==> config.mk <==
export PLATFORM = ihp-sg13g2
export DESIGN_NAME = lfsr_crypt_sequencer
export DESIGN_NICKNAME = d
export VERILOG_FILES = /design/src/rtl/crypt_pkg.sv /design/src/rtl/lfsr8.sv /design/src/rtl/lfsr_crypt_sequencer.sv
export SDC_FILE = /design/constraint.sdc
export NUM_CORES = 1
export LEC_CHECK = 0
export ABC_AREA = 1
export BUFFER_PORTS_ARGS = -buffer_cell sg13g2_buf_2
export CAP_MARGIN = 10
export CORE_MARGIN = 30
export CORE_UTILIZATION = 33
export DETAILED_ROUTE_END_ITERATION = 6
export HOLD_SLACK_MARGIN = 0.12
export SYNTH_ARGS = -nofsm -noshare
export SYNTH_HDL_FRONTEND = slang
export SYNTH_HIERARCHICAL = 1
export SYNTH_SLANG_ARGS = --single-unit
==> constraint.sdc <==
create_clock -name clk -period 2.11 [get_ports clk]
set_input_delay 0 -clock clk [delete_from_list [all_inputs] [get_ports clk]]
set_output_delay 0 -clock clk [all_outputs]
set_load 0.01 [all_outputs]
==> src/rtl/crypt_pkg.sv <==
// -----------------------------------------------------------------------------
// crypt_pkg
// Shared types, memory map constants and helper functions for the LFSR
// encryption sequencer.
//   state_t      : sequencer FSM states
//   lfsr_next    : one Fibonacci-style step of the 8-bit keystream LFSR
//   is_msg_byte  : whether output byte idx is taken from the message area
// -----------------------------------------------------------------------------
package crypt_pkg;

  typedef enum logic [2:0] {
    IDLE    = 3'd0,
    RD_PRE  = 3'd1,
    RD_TAP  = 3'd2,
    RD_SEED = 3'd3,
    SRC     = 3'd4,
    WR      = 3'd5,
    FIN     = 3'd6
  } state_t;

  localparam logic [7:0] MSG_BASE = 8'd0;
  localparam logic [7:0] MSG_MAX  = 8'd61;
  localparam logic [7:0] CFG_PRE  = 8'd61;
  localparam logic [7:0] CFG_TAP  = 8'd62;
  localparam logic [7:0] CFG_SEED = 8'd63;
  localparam logic [7:0] OUT_BASE = 8'd64;
  localparam int         NBYTES   = 64;
  localparam logic [7:0] PAD      = 8'h20;

  // Shift left, feeding the parity of the tapped bits into bit 0.
  function automatic logic [7:0] lfsr_next(input logic [7:0] state,
                                           input logic [7:0] tap);
    return {state[6:0], ^(state & tap)};
  endfunction

  // Output byte idx is a message byte when pre <= idx < pre + MSG_MAX.
  function automatic logic is_msg_byte(input logic [6:0] idx,
                                       input logic [7:0] pre);
    logic [7:0] m;
    m = {1'b0, idx} - pre;
    return ({1'b0, idx} >= pre) && (m < MSG_MAX);
  endfunction

endpackage

==> src/rtl/lfsr8.sv <==
// -----------------------------------------------------------------------------
// lfsr8
// 8-bit keystream register. load_i has priority over adv_i.
//   clk, reset : clock, synchronous active-high reset (clears state)
//   load_i     : load seed_i
//   seed_i     : starting state
//   adv_i      : advance one step using tap_i
//   tap_i      : tap pattern
//   state_o    : current state
//   next_o     : state the register takes on the next edge
// -----------------------------------------------------------------------------
module lfsr8
  import crypt_pkg::*;
(
  input  logic       clk,
  input  logic       reset,
  input  logic       load_i,
  input  logic [7:0] seed_i,
  input  logic       adv_i,
  input  logic [7:0] tap_i,
  output logic [7:0] state_o,
  output logic [7:0] next_o
);

  logic [7:0] state_q;
  logic [7:0] state_d;

  // Next-state selection: load, advance or hold.
  always_comb begin
    state_d = state_q;
    if (load_i) begin
      state_d = seed_i;
    end else if (adv_i) begin
      state_d = lfsr_next(state_q, tap_i);
    end else begin
      state_d = state_q;
    end
  end

  // State register.
  always_ff @(posedge clk) begin
    if (reset) begin
      state_q <= 8'h00;
    end else begin
      state_q <= state_d;
    end
  end

  assign state_o = state_q;
  assign next_o  = state_d;

endmodule

==> src/rtl/lfsr_crypt_sequencer.sv <==
// -----------------------------------------------------------------------------
// lfsr_crypt_sequencer
// Reads pre-length, tap and seed from data memory, then writes 64 bytes
// (pre spaces, message, space padding) XORed with an LFSR keystream to
// mem[64..127]. Memory-side outputs are registered: the values for the
// upcoming state are computed one cycle ahead and loaded on the same edge
// that enters that state.
//   clk, reset : clock, synchronous active-high reset
//   start      : job request, sampled in IDLE only
//   busy       : job in progress
//   done       : sticky job-complete flag
//   mem_addr   : memory address (0 when no strobe)
//   mem_rd_en  : read strobe, mem_rdata valid same cycle
//   mem_rdata  : read data
//   mem_wr_en  : write strobe
//   mem_wdata  : write data
// -----------------------------------------------------------------------------
module lfsr_crypt_sequencer
  import crypt_pkg::*;
(
  input  logic       clk,
  input  logic       reset,
  input  logic       start,
  output logic       busy,
  output logic       done,
  output logic [7:0] mem_addr,
  output logic       mem_rd_en,
  input  logic [7:0] mem_rdata,
  output logic       mem_wr_en,
  output logic [7:0] mem_wdata
);

  localparam logic [6:0] LAST_IDX = 7'(NBYTES - 1);

  state_t     state_q, state_d;
  logic [6:0] i_q, i_d;
  logic [7:0] pre_q, pre_d;
  logic [7:0] tap_q, tap_d;
  logic [7:0] src_q, src_d;
  logic       busy_q, busy_d;
  logic       done_q, done_d;
  logic [7:0] addr_q, addr_d;
  logic       rd_en_q, rd_en_d;
  logic       wr_en_q, wr_en_d;
  logic [7:0] wdata_q, wdata_d;

  logic       enter_byte_s;
  logic [6:0] byte_idx_s;
  logic       lfsr_load_s;
  logic       lfsr_adv_s;
  logic [7:0] lfsr_s;
  logic [7:0] lfsr_nx_s;

  // The seed is captured on the RD_SEED edge; each WR edge steps the keystream.
  assign lfsr_load_s = (state_q == RD_SEED);
  assign lfsr_adv_s  = (state_q == WR);

  lfsr8 u_lfsr (
    .clk     (clk),
    .reset   (reset),
    .load_i  (lfsr_load_s),
    .seed_i  (mem_rdata),
    .adv_i   (lfsr_adv_s),
    .tap_i   (tap_q),
    .state_o (lfsr_s),
    .next_o  (lfsr_nx_s)
  );

  // Next-state and look-ahead memory-port values.
  always_comb begin
    state_d      = state_q;
    i_d          = i_q;
    pre_d        = pre_q;
    tap_d        = tap_q;
    src_d        = src_q;
    busy_d       = busy_q;
    done_d       = done_q;
    addr_d       = 8'h00;
    rd_en_d      = 1'b0;
    wr_en_d      = 1'b0;
    wdata_d      = 8'h00;
    enter_byte_s = 1'b0;
    byte_idx_s   = 7'd0;

    case (state_q)
      IDLE: begin
        if (start) begin
          state_d = RD_PRE;
          done_d  = 1'b0;
          busy_d  = 1'b1;
          rd_en_d = 1'b1;
          addr_d  = CFG_PRE;
        end else begin
          state_d = IDLE;
        end
      end
      RD_PRE: begin
        pre_d   = mem_rdata;
        state_d = RD_TAP;
        rd_en_d = 1'b1;
        addr_d  = CFG_TAP;
      end
      RD_TAP: begin
        tap_d   = mem_rdata;
        state_d = RD_SEED;
        rd_en_d = 1'b1;
        addr_d  = CFG_SEED;
      end
      RD_SEED: begin
        i_d          = 7'd0;
        enter_byte_s = 1'b1;
        byte_idx_s   = 7'd0;
      end
      SRC: begin
        // Keystream does not move on a SRC edge, so lfsr_nx_s equals lfsr_s.
        src_d   = mem_rdata;
        state_d = WR;
        wr_en_d = 1'b1;
        addr_d  = OUT_BASE + {1'b0, i_q};
        wdata_d = mem_rdata ^ lfsr_nx_s;
      end
      WR: begin
        i_d = i_q + 7'd1;
        if (i_q == LAST_IDX) begin
          state_d = FIN;
        end else begin
          enter_byte_s = 1'b1;
          byte_idx_s   = i_q + 7'd1;
        end
      end
      FIN: begin
        done_d  = 1'b1;
        busy_d  = 1'b0;
        state_d = IDLE;
      end
      default: begin
        state_d = IDLE;
        busy_d  = 1'b0;
      end
    endcase

    // Start of a byte: read the message byte, or write padding directly.
    if (enter_byte_s) begin
      if (is_msg_byte(byte_idx_s, pre_q)) begin
        state_d = SRC;
        rd_en_d = 1'b1;
        addr_d  = MSG_BASE + ({1'b0, byte_idx_s} - pre_q);
      end else begin
        state_d = WR;
        src_d   = PAD;
        wr_en_d = 1'b1;
        addr_d  = OUT_BASE + {1'b0, byte_idx_s};
        wdata_d = PAD ^ lfsr_nx_s;
      end
    end else begin
      byte_idx_s = byte_idx_s;
    end
  end

  // State and registered outputs.
  always_ff @(posedge clk) begin
    if (reset) begin
      state_q <= IDLE;
      i_q     <= 7'd0;
      pre_q   <= 8'h00;
      tap_q   <= 8'h00;
      src_q   <= 8'h00;
      busy_q  <= 1'b0;
      done_q  <= 1'b0;
      addr_q  <= 8'h00;
      rd_en_q <= 1'b0;
      wr_en_q <= 1'b0;
      wdata_q <= 8'h00;
    end else begin
      state_q <= state_d;
      i_q     <= i_d;
      pre_q   <= pre_d;
      tap_q   <= tap_d;
      src_q   <= src_d;
      busy_q  <= busy_d;
      done_q  <= done_d;
      addr_q  <= addr_d;
      rd_en_q <= rd_en_d;
      wr_en_q <= wr_en_d;
      wdata_q <= wdata_d;
    end
  end

  assign busy      = busy_q;
  assign done      = done_q;
  assign mem_addr  = addr_q;
  assign mem_rd_en = rd_en_q;
  // A write pending at a reset edge must not land in memory.
  assign mem_wr_en = wr_en_q & ~reset;
  assign mem_wdata = wdata_q;

endmodule

==> results of run 1 <==
## worst paths after layout
| path | cells after the start | slack (ns) | start | to |
|---|---|---|---|---|
| worst max-delay path | 17 | 0.19 | i_q[1]$_SDFFE_PP0P_ | mem_addr[3]$_SDFF_PP0_ |
| worst min-delay path | 2 | 0.31 | done$_SDFFE_PP0P_ | done$_SDFFE_PP0P_ |
| worst max register to register | 17 | 0.19 | i_q[1]$_SDFFE_PP0P_ | mem_addr[3]$_SDFF_PP0_ |
| worst min register to register | 2 | 0.31 | done$_SDFFE_PP0P_ | done$_SDFFE_PP0P_ |
## metrics by stage
| stage | utilization, % | hold slack (ns) | area, µm² |
|---|---|---|---|
| final | 39.7 | 0.308 | 6590 |
| after global routing | 39.7 | 0.302 | 6590 |
| after CTS | 39.4 | 0.301 | 6530 |
| after detailed placement | 37.4 | 0.198 | 6210 |
| after global placement | 37.4 | 0.201 | 6210 |
| after floorplan | - | 0.0499 | 5900 |
## timing repair
item,4_1_cts,5_1_grt
hold buffers,10,0
setup buffers,1,7
endpoints found under the hold margin,39,0
pin swaps,0,4
gates resized for setup,0,4
endpoints found under the setup margin,7,19
## critical path, delay by kind of cell, from the launching register on
kind,cells,cell delay [ns]
AND/OR/NAND/NOR,11,0.94
buffers and inverters,3,0.28
flip-flops,1,0.24
AO/OA/AOI/OAI,2,0.19
XOR/XNOR,1,0.17
## kinds of logic after synthesis
logic type	after synthesis
other cells	2
simple gates	148
xor+xnor	19
buf+inv	61
flops	54
compound gates	97
## power groups by stage
stage	sequential, W	clock [W]	combinational (W)
after detailed placement	0.00167	0	0.000687
final	0.00165	0.000379	0.000722
after CTS	0.00164	0.000397	0.000701
after global routing	0.00165	0.000433	0.000827
after floorplan	0.00167	0	0.000497
after global placement	0.00166	0	0.000669
## placed cells by master, fill, tap and decap left out, drive strengths merged
cell / n
buf: 69
xor2: 4
nand2b: 1
a21o: 7
nand2: 76
a21oi: 53
nand3b: 1
a22oi: 8
inv: 53
xnor2: 15
dfrbpq: 54
nand4: 1
nor2: 21
dlygate4sd3: 10
nor2b: 22
nand3: 22
tiehi: 54
o21ai: 29
nor3: 4
## per-layer routing
metal | routed length (µm) | global-route usage (%) | part of all wire, %
Metal5 | 0 | 0 | 0
Metal4 | 190 | 0 | 1.8
Metal3 | 4400 | 6.51 | 42
Metal2 | 5790 | 10.3 | 56
## cell type report
class                      count  share of cell area [%]
clock buffer                   9                    1.98
clock inverter                 2                   0.165
inverter                      51                    4.40
multi-input combinational    264                    37.3
sequential                    54                    40.1
tie                           54                    5.94
timing repair buffer          70                    10.1
## registers in the layout, summed over array words and instances (netlist names)
name,cells
i_q,7
mem_wdata,8
wr_en_q,1
pre_q,8
u_lfsr/state_o,8
state_q,3
mem_addr,8
done,1
mem_rd_en,1
tap_q,8
busy,1
==> report_table.html, run 1 <==
<table>
<tr><th>Metric</th><th>Value</th></tr>
<tr><th colspan="2">Outcome</th></tr>
<tr><td>Status</td><td>completed</td></tr>
<tr><th colspan="2">Drt</th></tr>
<tr><td>Routed wirelength normalized by instance count</td><td>20.6 µm</td></tr>
<tr><td>Length of the first detailed-routing pass in iterations</td><td>4</td></tr>
<tr><td>Iteration-0 DRC Markers</td><td>97</td></tr>
<tr><td>Detailed-route wire length</td><td>just over 10,000 µm</td></tr>
<tr><td>Via-per-instance ratio</td><td>around 5.4</td></tr>
<tr><td>Total via count after detailed routing</td><td>~2,700</td></tr>
<tr><td>Number of design rule violations left after detail routing</td><td>0</td></tr>
<tr><td>Post-route ant nets</td><td>0</td></tr>
<tr><th colspan="2">Timing</th></tr>
<tr><td>Transition time at the pin with the least slew margin</td><td>0.584 ns</td></tr>
<tr><td>Pins over their fanout limit</td><td>0</td></tr>
<tr><td>Final period utilization</td><td>91.1%</td></tr>
<tr><td>Total Negative Setup Slacks</td><td>0 ns</td></tr>
<tr><td>Number of hold violations in the final report</td><td>0</td></tr>
<tr><td>Setup Viol. Count Final</td><td>0</td></tr>
<tr><td>Worst slew margin relative to its limit</td><td>76.7%</td></tr>
<tr><td>Worst clock skew</td><td>between 0.01 and 0.015 ns</td></tr>
<tr><td>Upper clock frequency limit</td><td>around 0.52 GHz</td></tr>
<tr><td>Post-route setup slack</td><td>around 0.19 ns</td></tr>
<tr><td>Final critical-path required period</td><td>1.92 ns</td></tr>
<tr><td>Max-slew violation count</td><td>0</td></tr>
<tr><th colspan="2">Synth</th></tr>
<tr><td>Combinational family with the most area after synthesis</td><td>simple AND/OR/NAND/NOR gates</td></tr>
<tr><td>Total of warnings raised by yosys</td><td>4</td></tr>
<tr><td>Cells after Synth</td><td>381</td></tr>
<tr><td>Cell area after technology mapping</td><td>0.00553 mm²</td></tr>
<tr><td>Top cells by area in the synthesized netlist</td><td>sg13g2_dfrbpq_1 (48%), sg13g2_a21oi_1 (8.4%), sg13g2_nand2_1 (7.5%)</td></tr>
<tr><td>Proportion of netlist area held by the largest area contributor</td><td>between 40% and 50%</td></tr>
<tr><td>Sequential fraction of the synthesis area</td><td>between 40% and 50%</td></tr>
<tr><td>Simple-gate portion of the synthesized area</td><td>22.6%</td></tr>
<tr><td>Ys flop type</td><td>sg13g2_dfrbpq_1</td></tr>
<tr><td>Compound-Gate Fraction of Synth Area</td><td>16.8%</td></tr>
<tr><td>Count of cell types in the netlist</td><td>25</td></tr>
<tr><td>FF+latch count, synth</td><td>54</td></tr>
<tr><td>Cell accounting for the most synthesized area</td><td>sg13g2_dfrbpq_1</td></tr>
<tr><td>Cell with the most instances after synthesis</td><td>sg13g2_nand2_1</td></tr>
<tr><td>Parity-gate share of the synthesized area counting xor and xnor cells</td><td>4.99%</td></tr>
<tr><td>Fraction of synthesized area in multiplexers</td><td>0%</td></tr>
<tr><td>Commonest cells post-synth</td><td>sg13g2_nand2_1 (57), sg13g2_dfrbpq_1 (54), sg13g2_a21oi_1 (51)</td></tr>
<tr><td>Mean cell area of the mapped netlist</td><td>between 10 and 15 µm²</td></tr>
<tr><th colspan="2">Die</th></tr>
<tr><td>Effective utilization at floorplan</td><td>between 30% and 40%</td></tr>
<tr><td>Core Box Area</td><td>roughly 0.017 mm²</td></tr>
<tr><td>Die X-Extent</td><td>approximately 190 µm</td></tr>
<tr><td>Io pins</td><td>31</td></tr>
<tr><td>Taps Inserted</td><td>0</td></tr>
<tr><td>Die area</td><td>between 0.03 and 0.04 mm²</td></tr>
<tr><td>Row Count</td><td>34</td></tr>
<tr><td>Die height</td><td>between 150 and 200 µm</td></tr>
<tr><th colspan="2">Placed design</th></tr>
<tr><td>Estimated wirelength of the detail-placed design</td><td>8320 µm</td></tr>
<tr><td>Final Wtd Congestion</td><td>around 0.49</td></tr>
<tr><td>Inst Count DP</td><td>between 400 and 500</td></tr>
<tr><td>Post-placement worst setup slack</td><td>-0.0118 ns</td></tr>
<tr><td>Count of input and output buffers</td><td>30</td></tr>
<tr><th colspan="2">Cells and area</th></tr>
<tr><td>Number of nets in the layout</td><td>slightly above 500</td></tr>
<tr><td>Cell Count, Final, Fillers Out</td><td>approximately 500</td></tr>
<tr><td>Area of the multi-input gates</td><td>around 0.0025 mm²</td></tr>
<tr><td>Share of layout cells above drive strength 1</td><td>between 10% and 20%</td></tr>
<tr><td>Total area of sequential cells</td><td>0.00265 mm²</td></tr>
<tr><td>Layout-stage area growth over the synthesis result</td><td>19.3%</td></tr>
<tr><td>Number of diodes</td><td>0</td></tr>
<tr><td>Fill cell instance count of the final layout</td><td>roughly 1,100</td></tr>
<tr><th colspan="2">Power and ir drop</th></tr>
<tr><td>Power density over cell area</td><td>about 420 mW/mm²</td></tr>
<tr><td>Clock share of power</td><td>between 10% and 20%</td></tr>
<tr><td>Share of power burned in combinational logic</td><td>26.3%</td></tr>
<tr><td>Leakage power</td><td>around 650 nW</td></tr>
<tr><td>IR drop worst, VDD</td><td>0.00345 V</td></tr>
<tr><td>Overall power consumption</td><td>approximately 0.0027 W</td></tr>
<tr><td>Portion of total power attributed to sequential cells</td><td>roughly 60%</td></tr>
<tr><td>Net switching fraction of the power</td><td>about a quarter</td></tr>
<tr><td>Design internal power</td><td>roughly 0.0020 W</td></tr>
<tr><td>Sw power</td><td>around 0.00072 W</td></tr>
<tr><th colspan="2">Setup path</th></tr>
<tr><td>Startpoint types</td><td>flop</td></tr>
<tr><td>Peak fanout along the critical path</td><td>8</td></tr>
<tr><td>Signal arrival time at the worst endpoint</td><td>2.04 ns</td></tr>
<tr><td>Category of the critical setup timing path</td><td>reg2reg</td></tr>
<tr><td>Largest stage delay on the critical path</td><td>0.24 ns</td></tr>
<tr><td>CP Capture Type</td><td>flop</td></tr>
<tr><td>Critical-path top delay cell</td><td>sg13g2_dfrbpq_1</td></tr>
<tr><td>Worst path most repeated cell</td><td>sg13g2_nand2_2</td></tr>
<tr><td>Critical Path RT</td><td>roughly 2.2 ns</td></tr>
<tr><td>Critical path, cell by cell</td><td>nand3_1, nor2_2, nand2_1, nor2b_1, nor2_1, o21ai_1, xnor2_1, buf_1, inv_1, nand2_2, nand2_2, a21oi_2, nand2_2, buf_2, nand2_1, nor2b_1, nor2_1</td></tr>
<tr><th colspan="2">Global route</th></tr>
<tr><td>Overflow left after global routing</td><td>0</td></tr>
<tr><td>First-pass GRT wire length</td><td>about 17,000 µm</td></tr>
<tr><td>Global router's overall resource usage</td><td>~4.1%</td></tr>
<tr><td>Number of antenna violations at the first check in global routing</td><td>0</td></tr>
<tr><td>Number of global-route vias before repair</td><td>2,736</td></tr>
<tr><td>Pin count of the biggest net entering global routing</td><td>9</td></tr>
<tr><th colspan="2">Clock tree</th></tr>
<tr><td>Cts bufs inserted</td><td>9</td></tr>
<tr><td>Clock latency reported for the late side of the worst-skew pair</td><td>between 0.2 and 0.25 ns</td></tr>
<tr><td>Clock Tree Buf Depth</td><td>2</td></tr>
<tr><td>CTS clk-pin slew, worst paths</td><td>about 0.050 ns</td></tr>
<tr><td># clock sinks</td><td>between 50 and 60</td></tr>
<tr><td>H-Tree Level Count</td><td>3</td></tr>
<tr><td>TritonCTS clock tree</td><td>built</td></tr>
<tr><td>Root cell of the clock tree</td><td>sg13g2_buf_4</td></tr>
<tr><th colspan="2">Flow run</th></tr>
<tr><td>Max-capacitance violation count</td><td>0</td></tr>
<tr><th colspan="2">Min path</th></tr>
<tr><td>Hold WC Path Type</td><td>reg2reg</td></tr>
</table>
Note: power is estimated with default switching activity, not from simulation.
==> run 2: changes to the inputs <==
--- a/config.mk
+++ b/config.mk
@@ -6,7 +6,7 @@
 export NUM_CORES = 1
 export LEC_CHECK = 0
 export ABC_AREA = 1
-export BUFFER_PORTS_ARGS = -buffer_cell sg13g2_buf_2
+export BUFFER_PORTS_ARGS = -buffer_cell sg13g2_buf_1
 export CAP_MARGIN = 10
 export CORE_MARGIN = 30
 export CORE_UTILIZATION = 33
==> constraint.sdc (replaced) <==
create_clock -name clk -period 1.9 [get_ports clk]
set_input_delay 0 -clock clk [delete_from_list [all_inputs] [get_ports clk]]
set_output_delay 0 -clock clk [all_outputs]
set_load 0.01 [all_outputs]
==> run 2 against run 1 <==
Register-to-register slack got worse by 0.06 ns. Flip-flop and latch count did not move. Final cell count rose by 2.4%. Total power rose by 13%. Hold slack barely moved. Non-clock buffer count rose by 12. Sequential power rose by 11%. Utilization rose by 0.67 points. First-iteration DRC count fell by 12%. Setup slack got worse by 0.059 ns. Critical path depth fell by 2. Critical path type unchanged. Largest cell class unchanged. Largest power group unchanged.
==> report_table.html, run 2 (synthesized netlist as in run 1, its figures left out) <==
<table>
<tr><th>Metric</th><th>Value</th></tr>
<tr><th colspan="2">Outcome</th></tr>
<tr><td>Status</td><td>completed</td></tr>
<tr><th colspan="2">Clock tree</th></tr>
<tr><td>Cts bufs inserted</td><td>9 (unchanged)</td></tr>
<tr><td>CTS clk-pin slew, worst paths</td><td>0.05 ns (about the same)</td></tr>
<tr><td>TritonCTS clock tree</td><td>built</td></tr>
<tr><td>Clock latency reported for the late side of the worst-skew pair</td><td>0.24 ns (about the same)</td></tr>
<tr><td>H-Tree Level Count</td><td>3 (unchanged)</td></tr>
<tr><td>Root cell of the clock tree</td><td>sg13g2_buf_4</td></tr>
<tr><td>Clock Tree Buf Depth</td><td>2 (unchanged)</td></tr>
<tr><td># clock sinks</td><td>54 (unchanged)</td></tr>
<tr><th colspan="2">Power and ir drop</th></tr>
<tr><td>Leakage power</td><td>633 nW (-1.8%)</td></tr>
<tr><td>Design internal power</td><td>0.00228 W (+13%)</td></tr>
<tr><td>Clock share of power</td><td>13.7% (about the same)</td></tr>
<tr><td>Overall power consumption</td><td>0.00311 W (+13%)</td></tr>
<tr><td>Power density over cell area</td><td>464 mW/mm² (+11%)</td></tr>
<tr><td>Sw power</td><td>0.000827 W (+15%)</td></tr>
<tr><td>Net switching fraction of the power</td><td>26.6% (+0.47 points)</td></tr>
<tr><td>Portion of total power attributed to sequential cells</td><td>58.8% (-1.1 points)</td></tr>
<tr><td>Share of power burned in combinational logic</td><td>27.5% (+1.2 points)</td></tr>
<tr><td>IR drop worst, VDD</td><td>0.00769 V (+120%)</td></tr>
<tr><th colspan="2">Min path</th></tr>
<tr><td>Worst Min Path Start</td><td>done$_SDFFE_PP0P_</td></tr>
<tr><td>Hold WC Path Type</td><td>reg2reg</td></tr>
<tr><td>Number of cells on the worst hold path</td><td>2 (unchanged)</td></tr>
<tr><th colspan="2">Die</th></tr>
<tr><td>Row Count</td><td>34 (unchanged)</td></tr>
<tr><td>Die X-Extent</td><td>189 µm (unchanged)</td></tr>
<tr><td>Core Box Area</td><td>0.0166 mm² (unchanged)</td></tr>
<tr><td>Taps Inserted</td><td>0 (unchanged)</td></tr>
<tr><td>Die area</td><td>0.0359 mm² (unchanged)</td></tr>
<tr><td>Io pins</td><td>31 (unchanged)</td></tr>
<tr><td>Effective utilization at floorplan</td><td>33.3% (unchanged)</td></tr>
<tr><td>Die height</td><td>189 µm (unchanged)</td></tr>
<tr><th colspan="2">Cells and area</th></tr>
<tr><td>Most common cell after layout, fill and taps aside</td><td>sg13g2_buf_1</td></tr>
<tr><td>Cell Count, Final, Fillers Out</td><td>516 (+2.4%)</td></tr>
<tr><td>Share of layout cells above drive strength 1</td><td>11.4% (-2.5 points)</td></tr>
<tr><td>Number of nets in the layout</td><td>527 (+2.3%)</td></tr>
<tr><td>Fill cell instance count of the final layout</td><td>1,106 (+3.6%)</td></tr>
<tr><td>Layout-stage area growth over the synthesis result</td><td>21.3%</td></tr>
<tr><td>Final Util</td><td>40.4% (+0.67 points)</td></tr>
<tr><td>Number of diodes</td><td>0 (unchanged)</td></tr>
<tr><td>Highest-count cells in the layout ignoring fill and taps</td><td>sg13g2_buf_1 (64), sg13g2_nand2_1 (55), sg13g2_tiehi (54), sg13g2_inv_1 (50), sg13g2_a21oi_1 (49)</td></tr>
<tr><th colspan="2">Placed design</th></tr>
<tr><td>Count of input and output buffers</td><td>30 (unchanged)</td></tr>
<tr><td>Inst Count DP</td><td>480 (+1.1%)</td></tr>
<tr><td>Estimated wirelength of the detail-placed design</td><td>8640 µm (+3.9%)</td></tr>
<tr><td>Final Wtd Congestion</td><td>0.487 (-0.41%)</td></tr>
<tr><th colspan="2">Timing</th></tr>
<tr><td>Total Negative Setup Slacks</td><td>0 ns (unchanged)</td></tr>
<tr><td>Final critical-path required period</td><td>1.77 ns (-0.151 ns)</td></tr>
<tr><td>Setup Viol. Count Final</td><td>0 (unchanged)</td></tr>
<tr><td>Max-slew violation count</td><td>0 (unchanged)</td></tr>
<tr><td>Worst slew margin relative to its limit</td><td>77.5% (+0.76 points)</td></tr>
<tr><td>Upper clock frequency limit</td><td>0.565 GHz (+8.6%)</td></tr>
<tr><td>Pins over their fanout limit</td><td>0 (unchanged)</td></tr>
<tr><td>Worst clock skew</td><td>0.00773 ns (-0.00286 ns)</td></tr>
<tr><td>Final period utilization</td><td>93.2% (+2.1 points)</td></tr>
<tr><td>Number of hold violations in the final report</td><td>0 (unchanged)</td></tr>
<tr><td>Transition time at the pin with the least slew margin</td><td>0.565 ns (-0.0191 ns)</td></tr>
<tr><th colspan="2">Drt</th></tr>
<tr><td>Uppermost layer routed</td><td>Metal4</td></tr>
<tr><td>Iteration-0 DRC Markers</td><td>85 (-12%)</td></tr>
<tr><td>Length of the first detailed-routing pass in iterations</td><td>4 (unchanged)</td></tr>
<tr><td>DRT Metal2 WL</td><td>6230 µm (+7.6%)</td></tr>
<tr><td>Total via count after detailed routing</td><td>2,725 (+0.37%)</td></tr>
<tr><td>WL Metal4</td><td>214 µm (+13%)</td></tr>
<tr><td>Number of design rule violations left after detail routing</td><td>0 (unchanged)</td></tr>
<tr><td>Via-per-instance ratio</td><td>5.28 (-2.0%)</td></tr>
<tr><td>Routed wirelength normalized by instance count</td><td>21.3 µm (+3.3%)</td></tr>
<tr><td>Detailed-route wire length</td><td>11,000 µm (+5.8%)</td></tr>
<tr><td>Total length of routed Metal3 wires</td><td>4540 µm (+3.0%)</td></tr>
<tr><td>Post-route ant nets</td><td>0 (unchanged)</td></tr>
<tr><th colspan="2">Setup path</th></tr>
<tr><td>CP Capture Type</td><td>flop</td></tr>
<tr><td>Signal arrival time at the worst endpoint</td><td>1.89 ns (-0.15 ns)</td></tr>
<tr><td>Critical path, cell by cell</td><td>nand3_1, nor2_2, buf_1, nand3b_1, xnor2_1, buf_1, xnor2_1, inv_1, nand2_1, nor2_1, a21oi_2, nand2_2, buf_8, nand3_1, a21oi_2</td></tr>
<tr><td>Count of cells along the worst register-to-register path</td><td>15 (-2)</td></tr>
<tr><td>Kind of cell adding the most delay to the critical path</td><td>simple AND/OR/NAND/NOR gates</td></tr>
<tr><td>Largest stage delay on the critical path</td><td>0.21 ns (-0.03 ns)</td></tr>
<tr><td>Buf/Inv on CP</td><td>4 (+1)</td></tr>
<tr><td>Startpoint of the worst-slack reg-to-reg timing path</td><td>i_q[0]$_SDFFE_PP0P_</td></tr>
<tr><td>Critical Path RT</td><td>2.02 ns (-0.21 ns)</td></tr>
<tr><td>CP startpoint</td><td>i_q[0]$_SDFFE_PP0P_</td></tr>
<tr><td>Cell depth of the worst setup path</td><td>15 (-2)</td></tr>
<tr><td>Critical-path top delay cell</td><td>sg13g2_dfrbpq_2</td></tr>
<tr><td>Category of the critical setup timing path</td><td>reg2reg</td></tr>
<tr><td>Peak fanout along the critical path</td><td>8 (unchanged)</td></tr>
<tr><td>Startpoint types</td><td>flop</td></tr>
<tr><th colspan="2">Global route</th></tr>
<tr><td>Overflow left after global routing</td><td>0 (unchanged)</td></tr>
<tr><td>Global router's overall resource usage</td><td>4.16% (+0.070 points)</td></tr>
<tr><td>First-pass GRT wire length</td><td>17,200 µm (+1.4%)</td></tr>
<tr><td>Number of global-route vias before repair</td><td>2,649 (-3.2%)</td></tr>
<tr><td>Pin count of the biggest net entering global routing</td><td>9 (unchanged)</td></tr>
<tr><td>Number of antenna violations at the first check in global routing</td><td>0 (unchanged)</td></tr>
<tr><th colspan="2">Flow run</th></tr>
<tr><td>Max-capacitance violation count</td><td>0 (unchanged)</td></tr>
</table>
run 2: power groups by stage:
stage                     clock network, W  logic (W)  registers [W]
final                             0.000428   0.000856        0.00183
after global routing              0.000481   0.000961        0.00184
after CTS                         0.000443   0.000778        0.00183
after detailed placement                 0   0.000759        0.00185
after global placement                   0   0.000741        0.00185
after floorplan                          0   0.000552        0.00185
run 2: cell type report:
class,count,area [µm²],area share [%]
Clock inverter,2,10.9,0.162
Inverter,51,290,4.33
Tie cell,54,392,5.85
Sequential cell,54,2660,39.6
Timing Repair Buffer,82,726,10.8
Clock buffer,9,131,1.95
Multi-Input combinational cell,264,2500,37.3
run 2: path summary, 6_finish.rpt:
| path | to | slack, ns |
|---|---|---|
| worst max-delay path | mem_wdata[6]$_SDFF_PP0_ | 0.13 |
| worst min-delay path | done$_SDFFE_PP0P_ | 0.31 |
| worst max register to register | mem_wdata[6]$_SDFF_PP0_ | 0.13 |
| worst min register to register | done$_SDFFE_PP0P_ | 0.31 |
run 2: through the flow:
step | hold WS (ns) | setup slack, ns | instance area, µm²
2_1_floorplan | 0.0499 | 0.103 | 5900
3_3_place_gp | 0.240 | 0.0408 | 6200
3_5_place_dp | 0.239 | -0.0194 | 6200
4_1_cts | 0.315 | 0.0171 | 6520
5_1_grt | 0.344 | -0.0109 | 6700
6_report | 0.307 | 0.129 | 6700
run 2: routing by layer:
metal,global-route usage [%],vias up
Metal1,-,1491
Metal4,0,0
Metal2,10.8,1185
Metal3,6.36,49
Metal5,0,-
run 2: worst reg2reg max path, stage by stage, from the launching register on:
cell             delay (ns)
sg13g2_dfrbpq_2        0.21
sg13g2_nand3_1         0.15
sg13g2_nor2_2          0.13
sg13g2_buf_1           0.09
sg13g2_nand3b_1        0.11
sg13g2_xnor2_1         0.15
sg13g2_buf_1           0.11
sg13g2_xnor2_1         0.07
sg13g2_inv_1           0.05
sg13g2_nand2_1         0.05
sg13g2_nor2_1          0.09
sg13g2_a21oi_2         0.09
sg13g2_nand2_2         0.08
sg13g2_buf_8           0.10
sg13g2_nand3_1         0.11
sg13g2_a21oi_2         0.08
run 2: repair_timing:
| action | in CTS | in global routing |
|---|---|---|
| gates resized for setup | 3 | 22 |
| setup buffers | 0 | 15 |
| pin swaps | 1 | 12 |
| endpoints found under the setup margin | 15 | 19 |
| hold buffers | 10 | 0 |
| endpoints found under the hold margin | 30 | 0 |
==> run 3: changes to the inputs <==
--- a/config.mk
+++ b/config.mk
@@ -5,7 +5,6 @@
 export SDC_FILE = /design/constraint.sdc
 export NUM_CORES = 1
 export LEC_CHECK = 0
-export ABC_AREA = 1
 export BUFFER_PORTS_ARGS = -buffer_cell sg13g2_buf_1
 export CAP_MARGIN = 10
 export CORE_MARGIN = 30
==> run 3 against run 2 <==
The run now ends with negative setup slack unresolved. Non-clock buffer count increased by 84. Total power shrank 11%. Setup slack worse by 0.30 ns. Final cell count up 27%. Clock-buffer cell count grew 5. Wire length rose by 24%. Critical path depth grew 1. Synthesized area grew 18%. Critical path type unchanged. Largest cell class is now multi-input combinational cells.
==> report_table.html, run 3 <==
<table>
<tr><th>Metric</th><th>Value</th></tr>
<tr><th colspan="2">Outcome</th></tr>
<tr><td>Status</td><td>complete, but fails checks</td></tr>
<tr><td>Violations in the final reports</td><td>negative setup slack</td></tr>
<tr><th colspan="2">Global route</th></tr>
<tr><td>Pin count of the biggest net entering global routing</td><td>9 (unchanged)</td></tr>
<tr><td>Number of antenna violations at the first check in global routing</td><td>0 (unchanged)</td></tr>
<tr><td>Overflow left after global routing</td><td>0 (unchanged)</td></tr>
<tr><td>First-pass GRT wire length</td><td>21,700 µm (+26%)</td></tr>
<tr><td>Number of global-route vias before repair</td><td>3,506 (+32%)</td></tr>
<tr><td>Global router's overall resource usage</td><td>4.62% (+0.46 points)</td></tr>
<tr><th colspan="2">Placed design</th></tr>
<tr><td>Count of input and output buffers</td><td>30 (unchanged)</td></tr>
<tr><td>Placed Instance Area</td><td>0.00759 mm² (+22%)</td></tr>
<tr><td>Estimated wirelength of the detail-placed design</td><td>10,600 µm (+23%)</td></tr>
<tr><td>Inst Count DP</td><td>605 (+26%)</td></tr>
<tr><td>Final Wtd Congestion</td><td>0.494 (+1.3%)</td></tr>
<tr><th colspan="2">Die</th></tr>
<tr><td>Io pins</td><td>31 (unchanged)</td></tr>
<tr><td>Row Count</td><td>37 (+8.8%)</td></tr>
<tr><td>Effective utilization at floorplan</td><td>33.3% (about the same)</td></tr>
<tr><td>Die X-Extent</td><td>201 µm (+5.9%)</td></tr>
<tr><td>Taps Inserted</td><td>0 (unchanged)</td></tr>
<tr><td>Die height</td><td>201 µm (+5.9%)</td></tr>
<tr><td>Die area</td><td>0.0403 mm² (+12%)</td></tr>
<tr><td>Core Box Area</td><td>0.0196 mm² (+18%)</td></tr>
<tr><th colspan="2">Setup path</th></tr>
<tr><td>Largest stage delay on the critical path</td><td>0.25 ns (+0.04 ns)</td></tr>
<tr><td>Worst path most repeated cell</td><td>sg13g2_buf_1</td></tr>
<tr><td>Critical path, cell by cell</td><td>buf_8, inv_4, a22oi_1, buf_1, a221oi_1, or4_1, buf_2, o21ai_1, a21o_1, and3_1, a221oi_1, buf_1, or2_2, buf_2, buf_1, a21oi_1</td></tr>
<tr><td>Critical-path top delay cell</td><td>sg13g2_or4_1</td></tr>
<tr><td>Count of cells along the worst register-to-register path</td><td>16 (+1)</td></tr>
<tr><td>Reg-to-Reg End</td><td>state_q[0]$_SDFF_PP0_</td></tr>
<tr><td>Critical Path RT</td><td>1.95 ns (-0.07 ns)</td></tr>
<tr><td>Register-to-Register Setup Slack</td><td>-0.17 ns (-0.30 ns)</td></tr>
<tr><td>Startpoint of the worst-slack reg-to-reg timing path</td><td>i_q[0]$_SDFFE_PP0P_</td></tr>
<tr><td>Kind of cell adding the most delay to the critical path</td><td>compound AO/OA/AOI/OAI gates</td></tr>
<tr><td>CP startpoint</td><td>i_q[0]$_SDFFE_PP0P_</td></tr>
<tr><td>Buf/Inv on CP</td><td>7 (+3)</td></tr>
<tr><td>Category of the critical setup timing path</td><td>reg2reg</td></tr>
<tr><td>Peak fanout along the critical path</td><td>6 (-2)</td></tr>
<tr><td>Startpoint types</td><td>flop</td></tr>
<tr><td>CP Capture Type</td><td>flop</td></tr>
<tr><td>Signal arrival time at the worst endpoint</td><td>2.13 ns (+0.24 ns)</td></tr>
<tr><th colspan="2">Timing</th></tr>
<tr><td>Unrepaired setup endpoints after global routing</td><td>true</td></tr>
<tr><td>Final period utilization</td><td>109% (+16 points)</td></tr>
<tr><td>Pins over their fanout limit</td><td>0 (unchanged)</td></tr>
<tr><td>Worst clock skew</td><td>0.00668 ns (-0.00105 ns)</td></tr>
<tr><td>Upper clock frequency limit</td><td>0.482 GHz (-15%)</td></tr>
<tr><td>Post-route setup slack</td><td>-0.175 ns (-0.304 ns)</td></tr>
<tr><td>Total Negative Setup Slacks</td><td>-2.51 ns (-2.51 ns)</td></tr>
<tr><td>Number of hold violations in the final report</td><td>0 (unchanged)</td></tr>
<tr><td>Setup Viol. Count Final</td><td>19 (+19)</td></tr>
<tr><td>Hold_ws</td><td>0.299 ns (-0.00876 ns)</td></tr>
<tr><td>Worst slew margin relative to its limit</td><td>89.6% (+12 points)</td></tr>
<tr><td>Max-slew violation count</td><td>0 (unchanged)</td></tr>
<tr><td>Final critical-path required period</td><td>2.07 ns (+0.304 ns)</td></tr>
<tr><td>Transition time at the pin with the least slew margin</td><td>0.261 ns (-0.304 ns)</td></tr>
<tr><th colspan="2">Synth</th></tr>
<tr><td>Cell with the most instances after synthesis</td><td>sg13g2_nand2_1</td></tr>
<tr><td>Simple-gate portion of the synthesized area</td><td>27.8% (+5.3 points)</td></tr>
<tr><td>FF+latch count, synth</td><td>54 (unchanged)</td></tr>
<tr><td>Top cells by area in the synthesized netlist</td><td>sg13g2_dfrbpq_1 (41%), sg13g2_a21oi_1 (7.1%), sg13g2_nand2_1 (6.9%)</td></tr>
<tr><td>Combinational family with the most area after synthesis</td><td>simple AND/OR/NAND/NOR gates</td></tr>
<tr><td>Commonest cells post-synth</td><td>sg13g2_nand2_1 (62), sg13g2_dfrbpq_1 (54), sg13g2_a21oi_1 (51)</td></tr>
<tr><td>Ys flop type</td><td>sg13g2_dfrbpq_1</td></tr>
<tr><td>Cell accounting for the most synthesized area</td><td>sg13g2_dfrbpq_1</td></tr>
<tr><td>Cells after Synth</td><td>444 (+17%)</td></tr>
<tr><td>Fraction of synthesized area in multiplexers</td><td>5.11% (+5.1 points)</td></tr>
<tr><td>Proportion of netlist area held by the largest area contributor</td><td>40.5% (-7.4 points)</td></tr>
<tr><td>Count of cell types in the netlist</td><td>41 (+64%)</td></tr>
<tr><td>Compound-Gate Fraction of Synth Area</td><td>16.0% (-0.84 points)</td></tr>
<tr><td>Total of warnings raised by yosys</td><td>4 (unchanged)</td></tr>
<tr><td>Sequential fraction of the synthesis area</td><td>40.5% (-7.4 points)</td></tr>
<tr><td>Mean cell area of the mapped netlist</td><td>14.7 µm² (+1.4%)</td></tr>
<tr><td>Cell area after technology mapping</td><td>0.00653 mm² (+18%)</td></tr>
<tr><td>Parity-gate share of the synthesized area counting xor and xnor cells</td><td>3.78% (-1.2 points)</td></tr>
<tr><th colspan="2">Drt</th></tr>
<tr><td>WL Metal4</td><td>604 µm (+180%)</td></tr>
<tr><td>Iteration-0 DRC Markers</td><td>178 (+110%)</td></tr>
<tr><td>Length of the first detailed-routing pass in iterations</td><td>4 (unchanged)</td></tr>
<tr><td>Number of design rule violations left after detail routing</td><td>0 (unchanged)</td></tr>
<tr><td>Via-per-instance ratio</td><td>5.42 (+2.7%)</td></tr>
<tr><td>Total via count after detailed routing</td><td>3,540 (+30%)</td></tr>
<tr><td>Detailed-route wire length</td><td>13,600 µm (+24%)</td></tr>
<tr><td>Total length of routed Metal3 wires</td><td>5620 µm (+24%)</td></tr>
<tr><td>Routed wirelength normalized by instance count</td><td>20.9 µm (-1.8%)</td></tr>
<tr><td>DRT Metal2 WL</td><td>7430 µm (+19%)</td></tr>
<tr><td>Post-route ant nets</td><td>0 (unchanged)</td></tr>
<tr><th colspan="2">Min path</th></tr>
<tr><td>Worst Min Path Start</td><td>pre_q[3]$_SDFFE_PP0P_</td></tr>
<tr><td>Number of cells on the worst hold path</td><td>2 (unchanged)</td></tr>
<tr><td>Hold WC Path Type</td><td>reg2reg</td></tr>
<tr><td>End point of the most critical hold path</td><td>pre_q[3]$_SDFFE_PP0P_</td></tr>
<tr><th colspan="2">Power and ir drop</th></tr>
<tr><td>IR drop worst, VDD</td><td>0.00887 V (+15%)</td></tr>
<tr><td>Portion of total power attributed to sequential cells</td><td>59.2% (+0.4 points)</td></tr>
<tr><td>Power density over cell area</td><td>333 mW/mm² (-28%)</td></tr>
<tr><td>Sw power</td><td>0.000552 W (-33%)</td></tr>
<tr><td>Net switching fraction of the power</td><td>20.0% (-6.6 points)</td></tr>
<tr><td>Clock share of power</td><td>24.4% (+11 points)</td></tr>
<tr><td>Design internal power</td><td>0.00221 W (-3.1%)</td></tr>
<tr><td>Leakage power</td><td>740 nW (+17%)</td></tr>
<tr><td>Overall power consumption</td><td>0.00277 W (-11%)</td></tr>
<tr><td>Share of power burned in combinational logic</td><td>16.4% (-11 points)</td></tr>
<tr><th colspan="2">Clock tree</th></tr>
<tr><td>TritonCTS clock tree</td><td>built</td></tr>
<tr><td># clock sinks</td><td>54 (unchanged)</td></tr>
<tr><td>Clock latency reported for the late side of the worst-skew pair</td><td>0.18 ns (-0.06 ns)</td></tr>
<tr><td>Root cell of the clock tree</td><td>sg13g2_buf_8</td></tr>
<tr><td>H-Tree Level Count</td><td>3 (unchanged)</td></tr>
<tr><td>Cts bufs inserted</td><td>9 (unchanged)</td></tr>
<tr><td>CTS clk-pin slew, worst paths</td><td>0.03 ns (-0.02 ns)</td></tr>
<tr><td>Clock Tree Buf Depth</td><td>2 (unchanged)</td></tr>
<tr><th colspan="2">Cells and area</th></tr>
<tr><td>Post-route cell area</td><td>0.00832 mm² (+24%)</td></tr>
<tr><td>Highest-count cells in the layout ignoring fill and taps</td><td>sg13g2_buf_1 (148), sg13g2_nand2_1 (62), sg13g2_tiehi (54), sg13g2_dfrbpq_1 (51), sg13g2_a21oi_1 (46)</td></tr>
<tr><td>Layout-stage area growth over the synthesis result</td><td>27.4%</td></tr>
<tr><td>Number of diodes</td><td>0 (unchanged)</td></tr>
<tr><td>Share of layout cells above drive strength 1</td><td>8.73% (-2.7 points)</td></tr>
<tr><td>Number of nets in the layout</td><td>659 (+25%)</td></tr>
<tr><td>Cell Count, Final, Fillers Out</td><td>653 (+27%)</td></tr>
<tr><td>Most common cell after layout, fill and taps aside</td><td>sg13g2_buf_1</td></tr>
<tr><th colspan="2">Flow run</th></tr>
<tr><td>Max-capacitance violation count</td><td>0 (unchanged)</td></tr>
</table>
[run 3: final cells by class]
cell class	instances	area (µm²)
tie	54	392
timing repair buffer	166	1400
clock buffer	14	249
sequential	54	2650
clock inverter	2	10.9
inverter	17	99.8
multi-input combinational	346	3510
fill	1235	11300
[run 3: worst register-to-register path, delay by kind of cell (launching register included)]
kind,cells,stage delay (ns)
buffers and inverters,7,0.59
AO/OA/AOI/OAI,6,0.59
AND/OR/NAND/NOR,3,0.55
flip-flops,1,0.22
[run 3: kinds of logic (layout without fill, tap and decap cells)]
family / count (synthesis) / count (layout)
compound gates: 107 / 107
xor+xnor: 17 / 17
buf+inv: 42 / 199
flops: 54 / 54
mux: 18 / 18
other cells: 2 / 54
simple gates: 204 / 204
[run 3: how the worst max path moves through the flow]
| stage | endpoint | depth (start not counted) |
|---|---|---|
| after floorplan | mem_addr[4]$_SDFF_PP0_ | 12 |
| after global placement | mem_wdata[3]$_SDFF_PP0_ | 13 |
| after detailed placement | mem_addr[1]$_SDFF_PP0_ | 14 |
| after CTS | mem_wdata[3]$_SDFF_PP0_ | 14 |
| after global routing | state_q[0]$_SDFF_PP0_ | 16 |
| final | state_q[0]$_SDFF_PP0_ | 16 |
[run 3: power by group through the flow]
stage	sequential, W	clock [W]	combinational (W)
floorplan	0.00166	0	0.000266
global placement	0.00165	0	0.000386
detailed placement	0.00165	0	0.000394
CTS	0.00164	0.000699	0.000436
global route	0.00164	0.000733	0.000502
finish	0.00164	0.000676	0.000453
[run 3: metrics by stage]
step / util, % / setup WS (ns)
finish: 42.4 / -0.175
global placement: 38.7 / -0.0978
floorplan: - / -0.0105
detailed placement: 38.7 / -0.203
CTS: 42.0 / -0.0926
global route: 42.4 / -0.265
[run 3: timing repair]
item	CTS	global route
setup endpoints to repair	19	19
hold endpoints to repair	19	0
resized for setup	14	10
hold buffers	10	0
pin swaps	30	16
setup buffers	19	4
[run 3: layer usage]
layer,up-vias,global-route usage [%],share of wire [%]
Metal1,1920,-,-
Metal2,1538,11.8,54
Metal3,82,7.16,41
Metal4,0,0,4.4
Metal5,-,0,0
